This design was run with modified .lib files in place of the original ASAP7 PDK's. Gate delays, capacitances and power were changed (see the excerpt below), so these are not the results of the original ASAP7. The PDK's .lef, .gds and wire RC files are unchanged.

==> src/rtl/serial_alu_sequencer.sv <==
// Bit-serial sequencer for a single-bit ALU slice: decodes an R-type funct,
// streams operand bits LSB-first, threads the carry and reassembles the result.
module serial_alu_sequencer #(
  parameter int WIDTH = 32
) (
  input  logic             clk,
  input  logic             reset,
  input  logic             start,
  input  logic [5:0]       funct,
  input  logic [WIDTH-1:0] opA,
  input  logic [WIDTH-1:0] opB,
  output logic             sliceA,
  output logic             sliceB,
  output logic             sliceCin,
  output logic [3:0]       sliceSignal,
  input  logic             sliceOut,
  input  logic             sliceCout,
  output logic             busy,
  output logic             done,
  output logic [WIDTH-1:0] result,
  output logic             carryOut,
  output logic             illegal
);

  localparam int IDX_W = (WIDTH > 2) ? $clog2(WIDTH) : 1;
  localparam logic [IDX_W-1:0] LAST_IDX = IDX_W'(WIDTH - 1);

  typedef enum logic [1:0] {IDLE, RUN, DONE} state_t;

  state_t           state, stateNext;
  logic [IDX_W-1:0] bitIdx;
  logic [3:0]       opCode;
  logic             carryQ;
  logic [WIDTH-1:0] opAQ, opBQ;
  logic [WIDTH-2:0] accQ;
  logic [4:0]       decoded;
  logic             isSubLike;
  logic             isArith;
  logic             sltSet;

  // Returns {legal, sliceCode}.
  function automatic logic [4:0] decodeFunct(input logic [5:0] f);
    case (f)
      6'd36:   return {1'b1, 4'd0};
      6'd37:   return {1'b1, 4'd1};
      6'd32:   return {1'b1, 4'd2};
      6'd34:   return {1'b1, 4'd6};
      6'd42:   return {1'b1, 4'd7};
      default: return 5'd0;
    endcase
  endfunction

  assign decoded   = decodeFunct(funct);
  assign isSubLike = (opCode == 4'd6) || (opCode == 4'd7);
  assign isArith   = isSubLike || (opCode == 4'd2);
  // Signed less-than: sum MSB corrected by overflow (carry-in vs carry-out of MSB).
  assign sltSet    = sliceOut ^ (carryQ ^ sliceCout);

  always_ff @(posedge clk) begin
    if (reset) state <= IDLE;
    else       state <= stateNext;
  end

  always_comb begin
    stateNext = state;
    case (state)
      IDLE:    if (start) stateNext = decoded[4] ? RUN : DONE;
      RUN:     if (bitIdx == LAST_IDX) stateNext = DONE;
      DONE:    stateNext = IDLE;
      default: stateNext = IDLE;
    endcase
  end

  always_comb begin
    busy        = (state == RUN) || (state == DONE);
    done        = (state == DONE);
    sliceA      = 1'b0;
    sliceB      = 1'b0;
    sliceCin    = 1'b0;
    sliceSignal = 4'd0;
    if (state == RUN) begin
      sliceA      = opAQ[bitIdx];
      sliceB      = opBQ[bitIdx];
      sliceSignal = opCode;
      sliceCin    = (bitIdx == '0) ? isSubLike : carryQ;
    end
  end

  always_ff @(posedge clk) begin
    if (reset) begin
      bitIdx   <= '0;
      opCode   <= 4'd0;
      carryQ   <= 1'b0;
      result   <= '0;
      carryOut <= 1'b0;
      illegal  <= 1'b0;
    end else begin
      case (state)
        IDLE: if (start) begin
          opCode <= decoded[3:0];
          bitIdx <= '0;
          carryQ <= 1'b0;
          if (!decoded[4]) begin
            result   <= '0;
            carryOut <= 1'b0;
            illegal  <= 1'b1;
          end
        end
        RUN: begin
          bitIdx <= bitIdx + 1'b1;
          carryQ <= sliceCout;
          if (bitIdx == LAST_IDX) begin
            illegal  <= 1'b0;
            carryOut <= isArith ? sliceCout : 1'b0;
            result   <= (opCode == 4'd7) ? {{(WIDTH-1){1'b0}}, sltSet}
                                         : {sliceOut, accQ};
          end
        end
        default: ;
      endcase
    end
  end

  // Operand capture and partial-result assembly carry no reset.
  always_ff @(posedge clk) begin
    if (state == IDLE && start) begin
      opAQ <= opA;
      opBQ <= opB;
    end
    if (state == RUN && bitIdx != LAST_IDX) accQ[bitIdx] <= sliceOut;
  end

endmodule

==> config.mk <==
export PLATFORM = asap7
export DESIGN_NAME = serial_alu_sequencer
export DESIGN_NICKNAME = d
export VERILOG_FILES = /design/src/rtl/serial_alu_sequencer.sv
export SDC_FILE = /design/constraint.sdc
export NUM_CORES = 1
export LEC_CHECK = 0
export BC_NLDM_LIB_FILES = /design/modified/asap7sc7p5t_AO_RVT_FF_nldm_211120.lib /design/modified/asap7sc7p5t_INVBUF_RVT_FF_nldm_220122.lib /design/modified/asap7sc7p5t_OA_RVT_FF_nldm_211120.lib /design/modified/asap7sc7p5t_SIMPLE_RVT_FF_nldm_211120.lib /design/modified/asap7sc7p5t_SEQ_RVT_FF_nldm_220123.lib
export BUFFER_PORTS_ARGS = -buffer_cell BUFx2_ASAP7_75t_R
export CORE_UTILIZATION = 45
export CORNER = BC
export CTS_BUF_LIST = BUFx2_ASAP7_75t_R BUFx4_ASAP7_75t_R BUFx8_ASAP7_75t_R
export DETAILED_ROUTE_END_ITERATION = 10
export GPL_ROUTABILITY_DRIVEN = 0
export PLACE_DENSITY = 0.7
export SETUP_SLACK_MARGIN = 20.0
export SYNTH_ARGS = -nofsm -noshare
export SYNTH_HDL_FRONTEND = slang
export SYNTH_SLANG_ARGS = --single-unit
export TNS_END_PERCENT = 10
==> constraint.sdc <==
# times in ps, capacitances in fF
create_clock -name clk -period 250 [get_ports clk]
set_input_delay 0 -clock clk [delete_from_list [all_inputs] [get_ports clk]]
set_output_delay 0 -clock clk [all_outputs]
set_load 0.5 [all_outputs]
==> asap7_excerpts/config.mk <==
# From asap7/config.mk (excerpt)
# A value set with ?= is a default, which the design's own settings replace.
export DONT_USE_CELLS          = *x1p*_ASAP7* *xp*_ASAP7*
export DONT_USE_CELLS          += SDF* ICG*
export IO_PLACER_H             ?= M4
export IO_PLACER_V             ?= M5
export PLACE_DENSITY ?= 0.60
export MIN_ROUTING_LAYER       ?= M2
export MIN_CLK_ROUTING_LAYER   ?= M4
export MAX_ROUTING_LAYER       ?= M7
==> asap7_excerpts/tech.lef <==
# From asap7/lef/asap7_tech_1x_201209.lef (excerpt)
LAYER M2
  TYPE ROUTING ;
  DIRECTION HORIZONTAL ;
  WIDTH 0.018 ;
  PITCH 0.045 0.036 ;
END M2
LAYER M3
  TYPE ROUTING ;
  DIRECTION VERTICAL ;
  PITCH 0.036 ;
  WIDTH 0.018 ;
END M3
LAYER M4
  TYPE ROUTING ;
  DIRECTION HORIZONTAL ;
  PITCH 0.048 ;
  WIDTH 0.024 ;
END M4
LAYER M5
  TYPE ROUTING ;
  DIRECTION VERTICAL ;
  PITCH 0.048 ;
  WIDTH 0.024 ;
END M5
LAYER M6
  TYPE ROUTING ;
  DIRECTION HORIZONTAL ;
  PITCH 0.064 ;
  WIDTH 0.032 ;
END M6
LAYER M7
  TYPE ROUTING ;
  DIRECTION VERTICAL ;
  PITCH 0.064 ;
  WIDTH 0.032 ;
  TYPE ROUTING ;
  DIRECTION VERTICAL ;
END M7
# From asap7/lef/asap7sc7p5t_28_R_1x_220121a.lef (excerpt)
SITE asap7sc7p5t
  CLASS CORE ;
  SIZE 0.054 BY 0.270 ;
END asap7sc7p5t
==> asap7_excerpts/setRC.tcl <==
# From asap7/setRC.tcl (excerpt)
# Resistance in kohm and capacitance in fF, per um of wire. Final timing uses extracted values instead.
set_layer_rc -layer M2 -resistance 4.62311E-02 -capacitance 1.84542E-01
set_layer_rc -layer M3 -resistance 3.63251E-02 -capacitance 1.53955E-01
set_layer_rc -layer M4 -resistance 2.03083E-02 -capacitance 1.89434E-01
set_layer_rc -layer M5 -resistance 1.93005E-02 -capacitance 1.71593E-01
set_layer_rc -layer M6 -resistance 1.18619E-02 -capacitance 1.76146E-01
set_layer_rc -layer M7 -resistance 1.25311E-02 -capacitance 1.47030E-01
set_wire_rc -signal -resistance 3.23151E-02 -capacitance 1.73323E-01
set_wire_rc -clock -resistance 5.13971E-02 -capacitance 1.44549E-01
==> asap7_excerpts/modified/cells.lib <==
/* modified .lib (not the original values) */
/* Excerpt of the modified library that the flow read. Cells: for some kinds of gate, the type with
   the most instances after synthesis of run 1. Some cells of the worst setup path after synthesis
   of run 1 are included. Delay tables are given for some arcs of that path, cut to the rows and
   columns near its slews and loads. The other tables are samples, cut to their first index points.
   Units and nominal conditions, the same in each file, are given once. Everything else is left out.
   */
/* /design/modified/asap7sc7p5t_AO_RVT_FF_nldm_211120.lib (modified) */
library (asap7sc7p5t_AO_RVT_FF_nldm_211120) {
  delay_model : table_lookup;
  capacitive_load_unit (1,ff);
  leakage_power_unit : "1pW";
  time_unit : "1ps";
  voltage_unit : "1V";
  nom_voltage : 0.77;
  lu_table_template (delay_template_7x7_x1) {
    variable_1 : input_net_transition;
    variable_2 : total_output_net_capacitance;
  }
  power_lut_template (power_template_7x7_x1) {
    variable_1 : input_transition_time;
    variable_2 : total_output_net_capacitance;
  }
  cell (AO21x1_ASAP7_75t_R) {
    area : 0.08748;
    leakage_power () {
      value : 52.4897;
    }
    pin (Y) {
      direction : output;
      function : "(A1 * A2) + (B)";
      timing () {
        related_pin : "A1";
        timing_sense : positive_unate;
        timing_type : combinational;
        cell_rise (delay_template_7x7_x1) {
          index_1 ("5, 10, 20");
          index_2 ("0.72, 1.44");
          values ( \
            "13.6591, 16.1789", \
            "14.6317, 17.1556", \
            "16.242, 18.8121" \
          );
        }
      }
      internal_power () {
        related_pin : "B";
        when : "(!A1 * !A2)";
        rise_power (power_template_7x7_x1) {
          index_1 ("5, 10, 20");
          index_2 ("0.72, 1.44");
          values ( \
            "0.137019, 0.143465", \
            "0.13044, 0.135744", \
            "0.126588, 0.131396" \
          );
        }
      }
    }
    pin (A1) {
      direction : input;
      capacitance : 0.570407;
    }
    pin (A2) {
      direction : input;
      capacitance : 0.583439;
    }
    pin (B) {
      direction : input;
      capacitance : 0.583706;
    }
  }
}
/* /design/modified/asap7sc7p5t_INVBUF_RVT_FF_nldm_220122.lib (modified) */
library (asap7sc7p5t_INVBUF_RVT_FF_nldm_211120) {
  lu_table_template (delay_template_7x7_x1) {
    variable_1 : input_net_transition;
    variable_2 : total_output_net_capacitance;
  }
  cell (BUFx2_ASAP7_75t_R) {
    area : 0.0729;
    leakage_power () {
      value : 78.2807;
    }
    pin (Y) {
      direction : output;
      function : "A";
    }
    pin (A) {
      direction : input;
      capacitance : 0.571272;
    }
  }
  cell (BUFx3_ASAP7_75t_R) {
    area : 0.08748;
    pin (Y) {
      direction : output;
      function : "A";
      timing () {
        related_pin : "A";
        timing_sense : positive_unate;
        timing_type : combinational;
        cell_rise (delay_template_7x7_x1) {
          index_1 ("10, 20, 40");
          index_2 ("5.76, 11.52");
          values ( \
            "20.6673, 26.8767", \
            "23.8614, 30.0204", \
            "28.1508, 34.4178" \
          );
        }
      }
    }
    pin (A) {
      direction : input;
      capacitance : 0.686578;
    }
  }
  cell (INVx1_ASAP7_75t_R) {
    area : 0.04374;
    leakage_power () {
      value : 28.7023;
    }
    pin (Y) {
      direction : output;
      function : "!A";
    }
    pin (A) {
      direction : input;
      capacitance : 0.64953;
    }
  }
  cell (INVx2_ASAP7_75t_R) {
    area : 0.05832;
    pin (Y) {
      direction : output;
      function : "!A";
      timing () {
        related_pin : "A";
        timing_sense : negative_unate;
        timing_type : combinational;
        cell_rise (delay_template_7x7_x1) {
          index_1 ("20, 40");
          index_2 ("2.88, 5.76, 11.52, 23.04");
          values ( \
            "12.0513, 16.9476, 25.1117, 41.2435", \
            "15.9977, 22.6413, 32.4674, 48.904" \
          );
        }
      }
    }
    pin (A) {
      direction : input;
      capacitance : 1.25443;
    }
  }
}
/* /design/modified/asap7sc7p5t_OA_RVT_FF_nldm_211120.lib (modified) */
library (asap7sc7p5t_OA_RVT_FF_nldm_211120) {
  lu_table_template (delay_template_7x7_x1) {
    variable_1 : input_net_transition;
    variable_2 : total_output_net_capacitance;
  }
  cell (OAI22x1_ASAP7_75t_R) {
    area : 0.1458;
    leakage_power () {
      value : 160.905;
    }
    pin (Y) {
      direction : output;
      function : "(!A1 * !A2) + (!B1 * !B2)";
      timing () {
        related_pin : "A1";
        timing_sense : negative_unate;
        timing_type : combinational;
        cell_rise (delay_template_7x7_x1) {
          index_1 ("5, 10, 20");
          index_2 ("0.72, 1.44");
          values ( \
            "9.56495, 12.1207", \
            "10.9775, 13.5258", \
            "13.045, 16.0573" \
          );
        }
      }
    }
    pin (A1) {
      direction : input;
      capacitance : 1.3174;
    }
    pin (A2) {
      direction : input;
      capacitance : 1.46871;
    }
    pin (B1) {
      direction : input;
      capacitance : 1.21483;
    }
    pin (B2) {
      direction : input;
      capacitance : 1.37419;
    }
  }
}
/* /design/modified/asap7sc7p5t_SIMPLE_RVT_FF_nldm_211120.lib (modified) */
library (asap7sc7p5t_SIMPLE_RVT_FF_nldm_250407) {
  lu_table_template (delay_template_7x7) {
    variable_1 : input_net_transition;
    variable_2 : total_output_net_capacitance;
  }
  power_lut_template (power_template_7x7) {
    variable_1 : input_transition_time;
    variable_2 : total_output_net_capacitance;
  }
  cell (AND2x2_ASAP7_75t_R) {
    area : 0.08748;
    cell_leakage_power : 99.6146;
    leakage_power () {
      value : 99.6146;
    }
    pin (Y) {
      direction : output;
      function : "(A * B)";
    }
    pin (A) {
      direction : input;
      capacitance : 0.407179;
    }
    pin (B) {
      direction : input;
      capacitance : 0.415448;
    }
  }
  cell (AND2x4_ASAP7_75t_R) {
    area : 0.1458;
    pin (Y) {
      direction : output;
      function : "(A * B)";
      timing () {
        related_pin : "A";
        timing_sense : positive_unate;
        timing_type : combinational;
        cell_rise (delay_template_7x7) {
          index_1 ("10, 20, 40");
          index_2 ("2.88, 5.76");
          values ( \
            "23.3061, 27.1545", \
            "25.9265, 29.7976", \
            "29.6652, 33.6116" \
          );
        }
      }
    }
    pin (A) {
      direction : input;
      capacitance : 0.812369;
    }
    pin (B) {
      direction : input;
      capacitance : 0.782856;
    }
  }
  cell (AND3x1_ASAP7_75t_R) {
    area : 0.08748;
    pin (Y) {
      direction : output;
      function : "(A * B * C)";
      timing () {
        related_pin : "C";
        timing_sense : positive_unate;
        timing_type : combinational;
        cell_rise (delay_template_7x7) {
          index_1 ("5, 10, 20, 40");
          index_2 ("0.72, 1.44, 2.88");
          values ( \
            "26.387, 30.3987, 37.2549", \
            "27.4182, 31.4226, 38.2827", \
            "29.264, 33.2819, 40.1604", \
            "31.9237, 36.0539, 43.0493" \
          );
        }
      }
    }
    pin (A) {
      direction : input;
      capacitance : 0.470392;
    }
    pin (B) {
      direction : input;
      capacitance : 0.440962;
    }
    pin (C) {
      direction : input;
      capacitance : 0.4647;
    }
  }
  cell (NAND2x1_ASAP7_75t_R) {
    area : 0.08748;
    cell_leakage_power : 73.753;
    leakage_power () {
      value : 73.753;
    }
    pin (Y) {
      direction : output;
      function : "(!A) + (!B)";
      timing () {
        related_pin : "A";
        timing_sense : negative_unate;
        timing_type : combinational;
        cell_rise (delay_template_7x7) {
          index_1 ("5, 10");
          index_2 ("0.72, 1.44");
          values ( \
            "11.8651, 14.9285", \
            "14.3728, 17.4545" \
          );
        }
      }
    }
    pin (A) {
      direction : input;
      capacitance : 1.02503;
    }
    pin (B) {
      direction : input;
      capacitance : 1.02652;
    }
  }
  cell (NOR2x1_ASAP7_75t_R) {
    area : 0.08748;
    cell_leakage_power : 31.6523;
    leakage_power () {
      value : 31.6523;
    }
    pin (Y) {
      direction : output;
      function : "(!A * !B)";
      timing () {
        related_pin : "A";
        timing_sense : negative_unate;
        timing_type : combinational;
        cell_rise (delay_template_7x7) {
          index_1 ("5, 10");
          index_2 ("0.72, 1.44, 2.88");
          values ( \
            "6.86443, 8.7756, 12.5136", \
            "8.09743, 10.0696, 13.8263" \
          );
        }
      }
      internal_power () {
        related_pin : "B";
        rise_power (power_template_7x7) {
          index_1 ("5, 10, 20");
          index_2 ("0.72, 1.44");
          values ( \
            "0.518672, 0.530658", \
            "0.505345, 0.515285", \
            "0.50299, 0.508033" \
          );
        }
      }
    }
    pin (A) {
      direction : input;
      capacitance : 0.860658;
    }
    pin (B) {
      direction : input;
      capacitance : 0.87231;
    }
  }
  cell (OR2x2_ASAP7_75t_R) {
    area : 0.08748;
    cell_leakage_power : 77.9633;
    leakage_power () {
      value : 77.9633;
    }
    pin (Y) {
      direction : output;
      function : "(A) + (B)";
      timing () {
        related_pin : "B";
        timing_sense : positive_unate;
        timing_type : combinational;
        cell_rise (delay_template_7x7) {
          index_1 ("5, 10, 20, 40");
          index_2 ("1.44, 2.88");
          values ( \
            "13.1175, 15.3971", \
            "14.5917, 16.8669", \
            "17.2847, 19.5573", \
            "21.0327, 23.3666" \
          );
        }
      }
    }
    pin (A) {
      direction : input;
      capacitance : 0.551154;
    }
    pin (B) {
      direction : input;
      capacitance : 0.54916;
    }
  }
  cell (TIELOx1_ASAP7_75t_R) {
    area : 0.04374;
    cell_leakage_power : 1.00285;
    leakage_power () {
      value : 1.00285;
    }
    pin (L) {
      direction : output;
      function : "0";
    }
  }
  cell (XNOR2x2_ASAP7_75t_R) {
    area : 0.16038;
    cell_leakage_power : 109.599;
    leakage_power () {
      value : 109.599;
    }
    pin (Y) {
      direction : output;
      function : "(A * B) + (!A * !B)";
      timing () {
        related_pin : "A";
        timing_sense : non_unate;
        timing_type : combinational;
        cell_rise (delay_template_7x7) {
          index_1 ("5, 10");
          index_2 ("1.44, 2.88");
          values ( \
            "24.675, 27.3732", \
            "26.0499, 28.7546" \
          );
        }
      }
    }
    pin (A) {
      direction : input;
      capacitance : 1.04977;
    }
    pin (B) {
      direction : input;
      capacitance : 0.98391;
    }
  }
}
/* /design/modified/asap7sc7p5t_SEQ_RVT_FF_nldm_220123.lib (modified) */
library (asap7sc7p5t_SEQ_RVT_FF_nldm_220123) {
  lu_table_template (delay_template_7x7) {
    variable_1 : input_net_transition;
    variable_2 : total_output_net_capacitance;
  }
  power_lut_template (passive_power_template_7x1) {
    variable_1 : input_transition_time;
  }
  cell (DFFHQNx1_ASAP7_75t_R) {
    area : 0.2916;
    leakage_power () {
      value : 146.177;
    }
    pin (QN) {
      direction : output;
      function : "IQN";
      timing () {
        related_pin : "CLK";
        timing_sense : non_unate;
        timing_type : rising_edge;
        cell_fall (delay_template_7x7) {
          index_1 ("5, 10");
          index_2 ("1.44, 2.88, 5.76");
          values ( \
            "49.3888, 57.3604, 69.5872", \
            "51.4976, 59.4711, 71.6965" \
          );
        }
      }
    }
    pin (CLK) {
      direction : input;
      capacitance : 0.433268;
      internal_power () {
        when : "(!D * !QN)";
        fall_power (passive_power_template_7x1) {
          index_1 ("5, 10");
          values ( \
            "0.554753, 0.550275" \
          );
        }
      }
    }
    pin (D) {
      direction : input;
      capacitance : 0.51572;
    }
    ff (IQN,IQNN) {
      clocked_on : "CLK";
      next_state : "!D";
    }
  }
}
Results with the modified .lib:
Use of the excerpt's cells after synthesis of run 1:

Instances and area
* DFFHQNx1: number 140, total area 40.824 sq um
* AO21x1: number 84, total area 7.348 sq um
* NOR2x1: number 62, total area 5.424 sq um
* INVx1: number 59, total area 2.581 sq um
* AND2x2: number 37, total area 3.237 sq um
* NAND2x1: number 36, total area 3.149 sq um
* BUFx2: number 36, total area 2.624 sq um
* AND3x1: number 34, total area 2.974 sq um
* OR2x2: number 31, total area 2.712 sq um
* OAI22x1: number 30, total area 4.374 sq um
* BUFx3: number 6, total area 0.525 sq um
* XNOR2x2: number 2, total area 0.321 sq um
* INVx2: number 2, total area 0.117 sq um
* AND2x4: number 1, total area 0.146 sq um
* TIELOx1: number 1, total area 0.044 sq um
* other types (23): number 129, total area 15.615 sq um
* total: number 690, total area 92.014 sq um

Slew, load and delay along the worst setup path after synthesis of run 1:

OpenSTA, ideal clock, no wires.

* kind: register to register
* launch clock arrival: 0.0 ps

Arc by arc
* DFFHQNx1: pins CLK to QN, transitions rise to fall, slew at the input 0.0 ps, fanout 6, load capacitance 3.61 fF, cell delay 58.3 ps, arrival at the output 58.3 ps
* INVx2: pins A to Y, transitions fall to rise, slew at the input 38.9 ps, fanout 9, load capacitance 6.05 fF, cell delay 22.8 ps, arrival at the output 81.2 ps
* AND2x4: pins A to Y, transitions rise to rise, slew at the input 28.5 ps, fanout 9, load capacitance 4.99 fF, cell delay 30.4 ps, arrival at the output 111.5 ps
* AND3x1: pins C to Y, transitions rise to rise, slew at the input 18.1 ps, fanout 4, load capacitance 2.03 fF, cell delay 35.8 ps, arrival at the output 147.3 ps
* BUFx3: pins A to Y, transitions rise to rise, slew at the input 26.4 ps, fanout 10, load capacitance 8.09 fF, cell delay 27.7 ps, arrival at the output 175.0 ps
* AND3x1: pins B to Y, transitions rise to rise, slew at the input 22.9 ps, fanout 1, load capacitance 0.55 fF, cell delay 29.8 ps, arrival at the output 204.8 ps
* OR2x2: pins B to Y, transitions rise to rise, slew at the input 13.0 ps, fanout 1, load capacitance 0.52 fF, cell delay 13.9 ps, arrival at the output 218.8 ps

* data arrival time: 218.8 ps
* required time: 229.4 ps
* setup slack: 10.7 ps

Results with the modified .lib:
==> results of run 1 <==
-- layout make-up --
| cell class | count | area [um^2] |
|---|---|---|
| fillers | 875 | 67.80 |
| multi-input cells | 436 | 44.47 |
| flip-flops and latches | 140 | 40.84 |
| repair buffers | 478 | 37.16 |
| clock buffers | 23 | 3.543 |
| well taps | 104 | 3.033 |
| inverters | 61 | 2.741 |
| clock inverters | 8 | 0.5249 |
| tie cells | 1 | 0.04374 |
-- metrics by stage --
| stage | instances | TNS [ps] | utilization |
|---|---|---|---|
| floorplan | 690 | 0 | - |
| global route | 1251 | -956.0 | 0.6613 |
| global placement | 894 | 0 | 0.5144 |
| detailed placement | 894 | 0 | 0.5144 |
| finish | 1251 | -783.7 | 0.6613 |
| CTS | 1129 | -154.1 | 0.6133 |
-- cells in the final DEF (no fill, tap or decap), types with 18 or more instances in the layout --
cell      instances
BUFx2           429
AOI21x1          34
BUFx8            18
INVx1            58
AND3x1           29
DFFHQNx1        139
AO21x1           83
AND2x2           34
OAI22x1          30
OR2x2            31
NAND2x1          35
BUFx3            37
NOR2x1           62
-- kinds of logic after synthesis --
group | share of synthesized area
AND/OR/NAND/NOR | 0.2255
AO/OA/AOI/OAI | 0.2440
flip-flops | 0.4437
buffers and inverters | 0.08287
XOR/XNOR | 0.003486
other | 0.0004754
-- worst max-delay path by stage --
| stage | from | end | slack (ps) | cells after the start |
|---|---|---|---|---|
| 4_1_cts | bitIdx[1]$_SDFFE_PP0P_ | sliceB | -57 | 8 |
| 3_3_place_gp | bitIdx[1]$_SDFFE_PP0P_ | sliceA | 6 | 7 |
| 3_5_place_dp | state[0]$_SDFFE_PP0P_ | result[15]$_SDFFE_PP0P_ | 2 | 6 |
| 5_1_grt | bitIdx[1]$_SDFFE_PP0P_ | sliceB | -68 | 8 |
| 2_1_floorplan | state[0]$_SDFFE_PP0P_ | accQ[11]$_DFFE_PP_ | 14 | 6 |
| 6_report | bitIdx[1]$_SDFFE_PP0P_ | sliceB | -60 | 8 |
-- worst max-delay path, delay by kind of cell (launching register included) --
family                 cells  cell delay [ps]
AOI/OAI and AO/OA          3               84
buffers and inverters      3               58
and+or+nand+nor            2               39
DFF                        1               57
-- what timing repair did --
action                     4_1_cts  5_1_grt
pin swaps                        3       13
gates cloned                     5        0
hold endpoints to repair       137       51
setup endpoints to repair       64       49
gates resized for setup         24        9
setup buffers                   10        1
hold buffers                   189      121
-- flip-flops by register name (all words and copies together) (netlist names) --
register and cells:
opCode 3, bitIdx 5, opBQ 32, result 32
illegal 1, carryQ 1, opAQ 32, state 2
carryOut 1, accQ 31
-- routing by layer --
metal / global-route usage / up-vias / part of all wire / wire length, um
M7: 0 / - / 0 / 0
M6: 0 / 0 / 0 / 0
M5: 0.03108 / 0 / 0.049 / 119
M4: 0.02772 / 113 / 0.084 / 203
M3: 0.2119 / 502 / 0.53 / 1299
M2: 0.1986 / 4285 / 0.33 / 807
M1: - / 3214 / - / -
-- power breakdown --
part           internal, uW  total (uW)  switching [uW]
registers               706         753            46.4
clock network           318         605             287
logic                   218         367             149
total                  1240        1730             482
==> results by group, run 1 <==
Clocking
  – CTS tree: built
  – Root Buffer: BUFx4
  – Worst-Skew Late Latency: between 60 and 70 ps
  – Clock buffer depth: 2
  – Clock transition at path regs: 14 ps
  – CTS H-Tree Depth: 4
  – Number of buffers created by CTS: 17
  – Num Clock Sinks: 140

Synthesis
  – YS warnings: 1
  – Seq cells post-synth: 140
  – Largest cells by area after synthesis: DFFHQNx1 44%, AO21x1 8.0%, NOR2x1 5.9%
  – Syn Nets: 765
  – Synth top area share: 0.4437
  – Cell Area, Synth: 92.01 um^2
  – Cells after Synth: 690
  – Synth cell count leaders: 140 x DFFHQNx1, 84 x AO21x1, 62 x NOR2x1, 59 x INVx1, 37 x AND2x2
  – Cell variety after synth: 38
  – Synth Flop Type: DFFHQNx1
  – Top-count cell post-synth: DFFHQNx1
  – Synth area leader: DFFHQNx1
  – Syn_area_per_cell: approximately 0.13 um^2
  – Sequential fraction of the synthesis area: 0.4437
  – Synth async-reset ratio: 0

Worst setup path
  – Crit path cell chain: BUFx6f > BUFx12f > NAND2x1 > OA211x2 > OA21x2 > OR4x1 > OA31x2 > BUFx3
  – Crit path max-delay cell type: DFFHQNx2
  – Reg-to-reg setup timing slack: -24 ps
  – Worst Setup Path Type: reg -> out
  – Critical path endpoint category: output port
  – Crit path DAT: ~310 ps
  – CP startpoint kind: flop
  – CP max stage delay: 57 ps
  – Reg2reg end: result[3]$_SDFFE_PP0P_
  – Critical path fanouts, max: 7
  – RR Startpoint: bitIdx[1]$_SDFFE_PP0P_
  – Critical Path RT: roughly 250 ps
  – R2R cell count: 7

Hold path
  – Hold WC Path Type: in -> reg
  – Cells on Worst Hold Path: 6
  – Min-delay src: opB[28]
  – WHS Endpoint: opBQ[28]$_DFFE_PP_

Power
  – Pwr dens: about 13000 nW/um^2
  – VDD IR max: 5264 uV
  – Static Leak: 0.07834 uW
  – Total power: between 1500 and 2000 uW

Global route
  – Largest net degree at the start of global routing: 58
  – Total gr overflow: 0
  – First-pass GRT wire length: 3366 um
  – Gr usage total: 0.09696
  – Vias in the first global route: 7305

Routing
  – First-iteration detailed-routing DRC count: about 190
  – DRC Markers: 0
  – Via count: between 8000 and 9000
  – Routed len/inst: 1.942 um
  – Total Routed Length: 2430 um
  – Detail Route Antenna Nets: 0
  – Router iterations before antenna repair: 4
  – Detailed-route vias per instance: approximately 6.5

Cells and area
  – # diodes: 0
  – P&R area growth vs syn: 43.84%
  – Design Area, Final: 132.4 um^2
  – Share of cells above drive strength 1: 0.5458
  – Final #Nets: around 1200

Die
  – Rows: 52
  – Die X: between 15 and 20 um
  – Die Y: 16.30 um
  – Die area: 265.7 um^2
  – Starting Density: 0.4597
  – Core Box Area: 200.2 um^2
  – Top-level I/O count: 118

Timing
  – Fin Hold WS: ~2.7 ps
  – Slew HR: 0.7756
  – Worst setup margin: -59.72 ps
  – Final cycle utilization of the critical path: 1.239
  – RSZ-0062 raised after global routing: true
  – Max Freq: 3.229 GHz
  – Clk_skew: 4.594 ps
  – Pins over their slew limit: 0
  – Fin crit period: 309.7 ps
  – Fin. Hold Viols: 0
  – Slew @ Worst Pin: just over 70 ps
  – Setup violators final: 34

Placement
  – Place WS: 1.732 ps
  – Port-buffer cells: approximately 120
  – Area after DPL: 103.0 um^2
  – Hpwl dp: 1388 um

Run status
  – Violated checks: setup timing
  – Outcome: finished, violations left

Run
  – Max-cap violation count: 0
Power figures use the tool's default switching activity.
==> run 2: changes to the inputs <==
- PLACE_DENSITY: 0.7 -> 0.69
- TNS_END_PERCENT: 10 -> 30
Results with the modified .lib:
==> run 2 against run 1 <==
  * The run still ends with setup timing unresolved
  * Sequential power about the same
  * Via count decreased by 1.7%
  * Clock skew about the same
  * Hold slack got worse by 2.0 ps
  * Critical path depth unchanged
  * Sequential cell count unchanged
  * Critical path type unchanged
  * Largest cell class unchanged
==> results by group, run 2 (synthesis results as in run 1) <==
Clocking
  – CTS H-Tree Depth: 4
  – Clock buffer depth: 2
  – Number of buffers created by CTS: 17
  – Num Clock Sinks: 140
  – Root Buffer: BUFx4
  – Clock transition at path regs: 14 ps
  – CTS tree: built
  – Worst-Skew Late Latency: 69 ps

Timing
  – Fin. Hold Viols: 0
  – RSZ-0062 raised after global routing: true
  – Final cycle utilization of the critical path: 1.279
  – Setup violators final: 33
  – Pins over their slew limit: 0
  – Fin crit period: 319.8 ps
  – Clk_skew: roughly 4.6 ps
  – Slew HR: 0.8118
  – Worst setup margin: -69.81 ps
  – Max Freq: 3.127 GHz
  – Slew @ Worst Pin: 60.24 ps

Cells and area
  – Sequential cell area: 40.87 um^2
  – P&R area growth vs syn: 43.53%
  – Finished Layout Cells: 1256
  – Share of cells above drive strength 1: 0.5503
  – Filler Cell Count: 917
  – Final #Nets: 1214
  – Biggest regs: opAQ (32), opBQ (32), result (32)
  – # diodes: 0
  – Most frequent cells in the layout: 431 x BUFx2, 137 x DFFHQNx1, 83 x AO21x1
  – Area of the multi-input gates: around 44 um^2
  – Commonest non-fill, non-tap cell in the layout: BUFx2

Worst setup path
  – Crit path DAT: 320 ps
  – Crit path max-delay cell type: DFFHQNx2
  – Critical Path RT: 250 ps
  – CP startpoint kind: flop
  – Critical path fanouts, max: 9
  – Crit path cell chain: BUFx6f > BUFx3 > NAND2x1 > OA211x2 > OA21x2 > OR4x1 > OA31x2 > BUFx2
  – Worst Setup Path Type: reg -> out
  – Reg-to-reg setup timing slack: -27 ps
  – Critical path endpoint category: output port
  – CP max stage delay: 67 ps

Placement
  – Hpwl dp: roughly 1400 um
  – Port-buffer cells: ~120
  – Post-Place Cells: 895

Power
  – Static Leak: around 0.077 uW
  – Total power: 1764 uW
  – Pwr dens: 13350 nW/um^2
  – VDD IR max: 4790 uV

Routing
  – Via count: 7975
  – DRC Markers: 0
  – Routed len/inst: 1.880 um
  – Router iterations before antenna repair: 4
  – Total Routed Length: 2361 um
  – First-iteration detailed-routing DRC count: 140
  – Detail Route Antenna Nets: 0
  – Detailed-route vias per instance: 6.350

Run status
  – Violated checks: setup timing
  – Outcome: finished, violations left

Global route
  – Vias in the first global route: 7265
  – Gr usage total: 0.09478
  – Largest net degree at the start of global routing: 43
  – First-pass GRT wire length: 3299 um
  – Total gr overflow: 0

Run
  – Max-cap violation count: 0

Die
  – Die Y: about 16 um
  – Rows: 52
  – Die X: 16.30 um
  – Starting Density: 0.4597
  – Core Box Area: 200.2 um^2
  – Die area: around 270 um^2
  – Top-level I/O count: 118

Hold path
  – Hold WC Path Type: in -> reg
==> run 2: cell count changes in the layout (fill, tap and decap cells not counted), moves of 2 or more <==
cell      change
BUFx12f       -3
DFFHQNx2      +2
AND2x2        +2
INVx2         -3
BUFx10        +2
AND2x4        -2
BUFx6f        +2
DFFHQNx1      -2
AND3x2        +3
BUFx2         +2
AND3x1        -2
INVx4         +6
==> run 2: final timing paths <==
kind / startpoint / end / cells after the start
worst max register to register: bitIdx[0]$_SDFFE_PP0P_ / result[2]$_SDFFE_PP0P_ / 7
worst min register to register: accQ[29]$_DFFE_PP_ / result[29]$_SDFFE_PP0P_ / 1
worst min-delay path: opA[26] / opAQ[26]$_DFFE_PP_ / 6
worst max-delay path: bitIdx[1]$_SDFFE_PP0P_ / sliceB / 8
==> run 2: layout make-up <==
type                       instances  area share
multi-input combinational        436      0.3352
sequential                       140      0.3094
timing repair buffer             482      0.2795
clock buffer                      19     0.02385
tap                              104     0.02296
inverter                          61     0.02064
clock inverter                    13    0.008059
tie                                1   0.0003312
==> run 2: repair_timing <==
action	4_1_cts	5_1_grt
resized for setup	11	11
endpoints found under the setup margin	42	51
setup buffers	10	1
gates cloned	1	2
hold buffers	188	127
hold endpoints to repair	135	97
pin swaps	3	1
==> run 2: where the power goes <==
part	internal (uW)	leakage [uW]	switching, uW
clock network	311	0.00311	319
registers	706	0.0218	49.8
logic	226	0.0525	152
==> run 2: stage by stage <==
stage	utilization	hold slack, ps	TNS [ps]	instance area (um^2)	setup WS, ps
2_1_floorplan	-	1.341	0	92.60	14.47
3_3_place_gp	0.5146	15.26	0	103.0	5.023
3_5_place_dp	0.5146	15.36	0	103.0	1.031
4_1_cts	0.6108	-31.26	-501.3	122.3	-64.31
5_1_grt	0.6598	-0.6939	-884.8	132.1	-77.31
6_report	0.6598	0.6250	-712.7	132.1	-69.81
==> run 2: per-layer routing <==
| layer | up-vias | part of all wire | routed length [um] | global-route usage |
|---|---|---|---|---|
| M1 | 3223 | - | - | - |
| M2 | 4247 | 0.35 | 838 | 0.1938 |
| M3 | 405 | 0.53 | 1257 | 0.2073 |
| M4 | 100 | 0.070 | 165 | 0.02875 |
| M5 | 0 | 0.042 | 99 | 0.02892 |
| M6 | 0 | 0 | 0 | 0 |
| M7 | - | 0 | 0 | 0 |
==> run 2: critical path: cells and delay by family, from the launching register on <==
family,cells,cell delay [ps]
compound gates,3,85
buf+inv,3,63
flops,1,67
simple gates,2,34
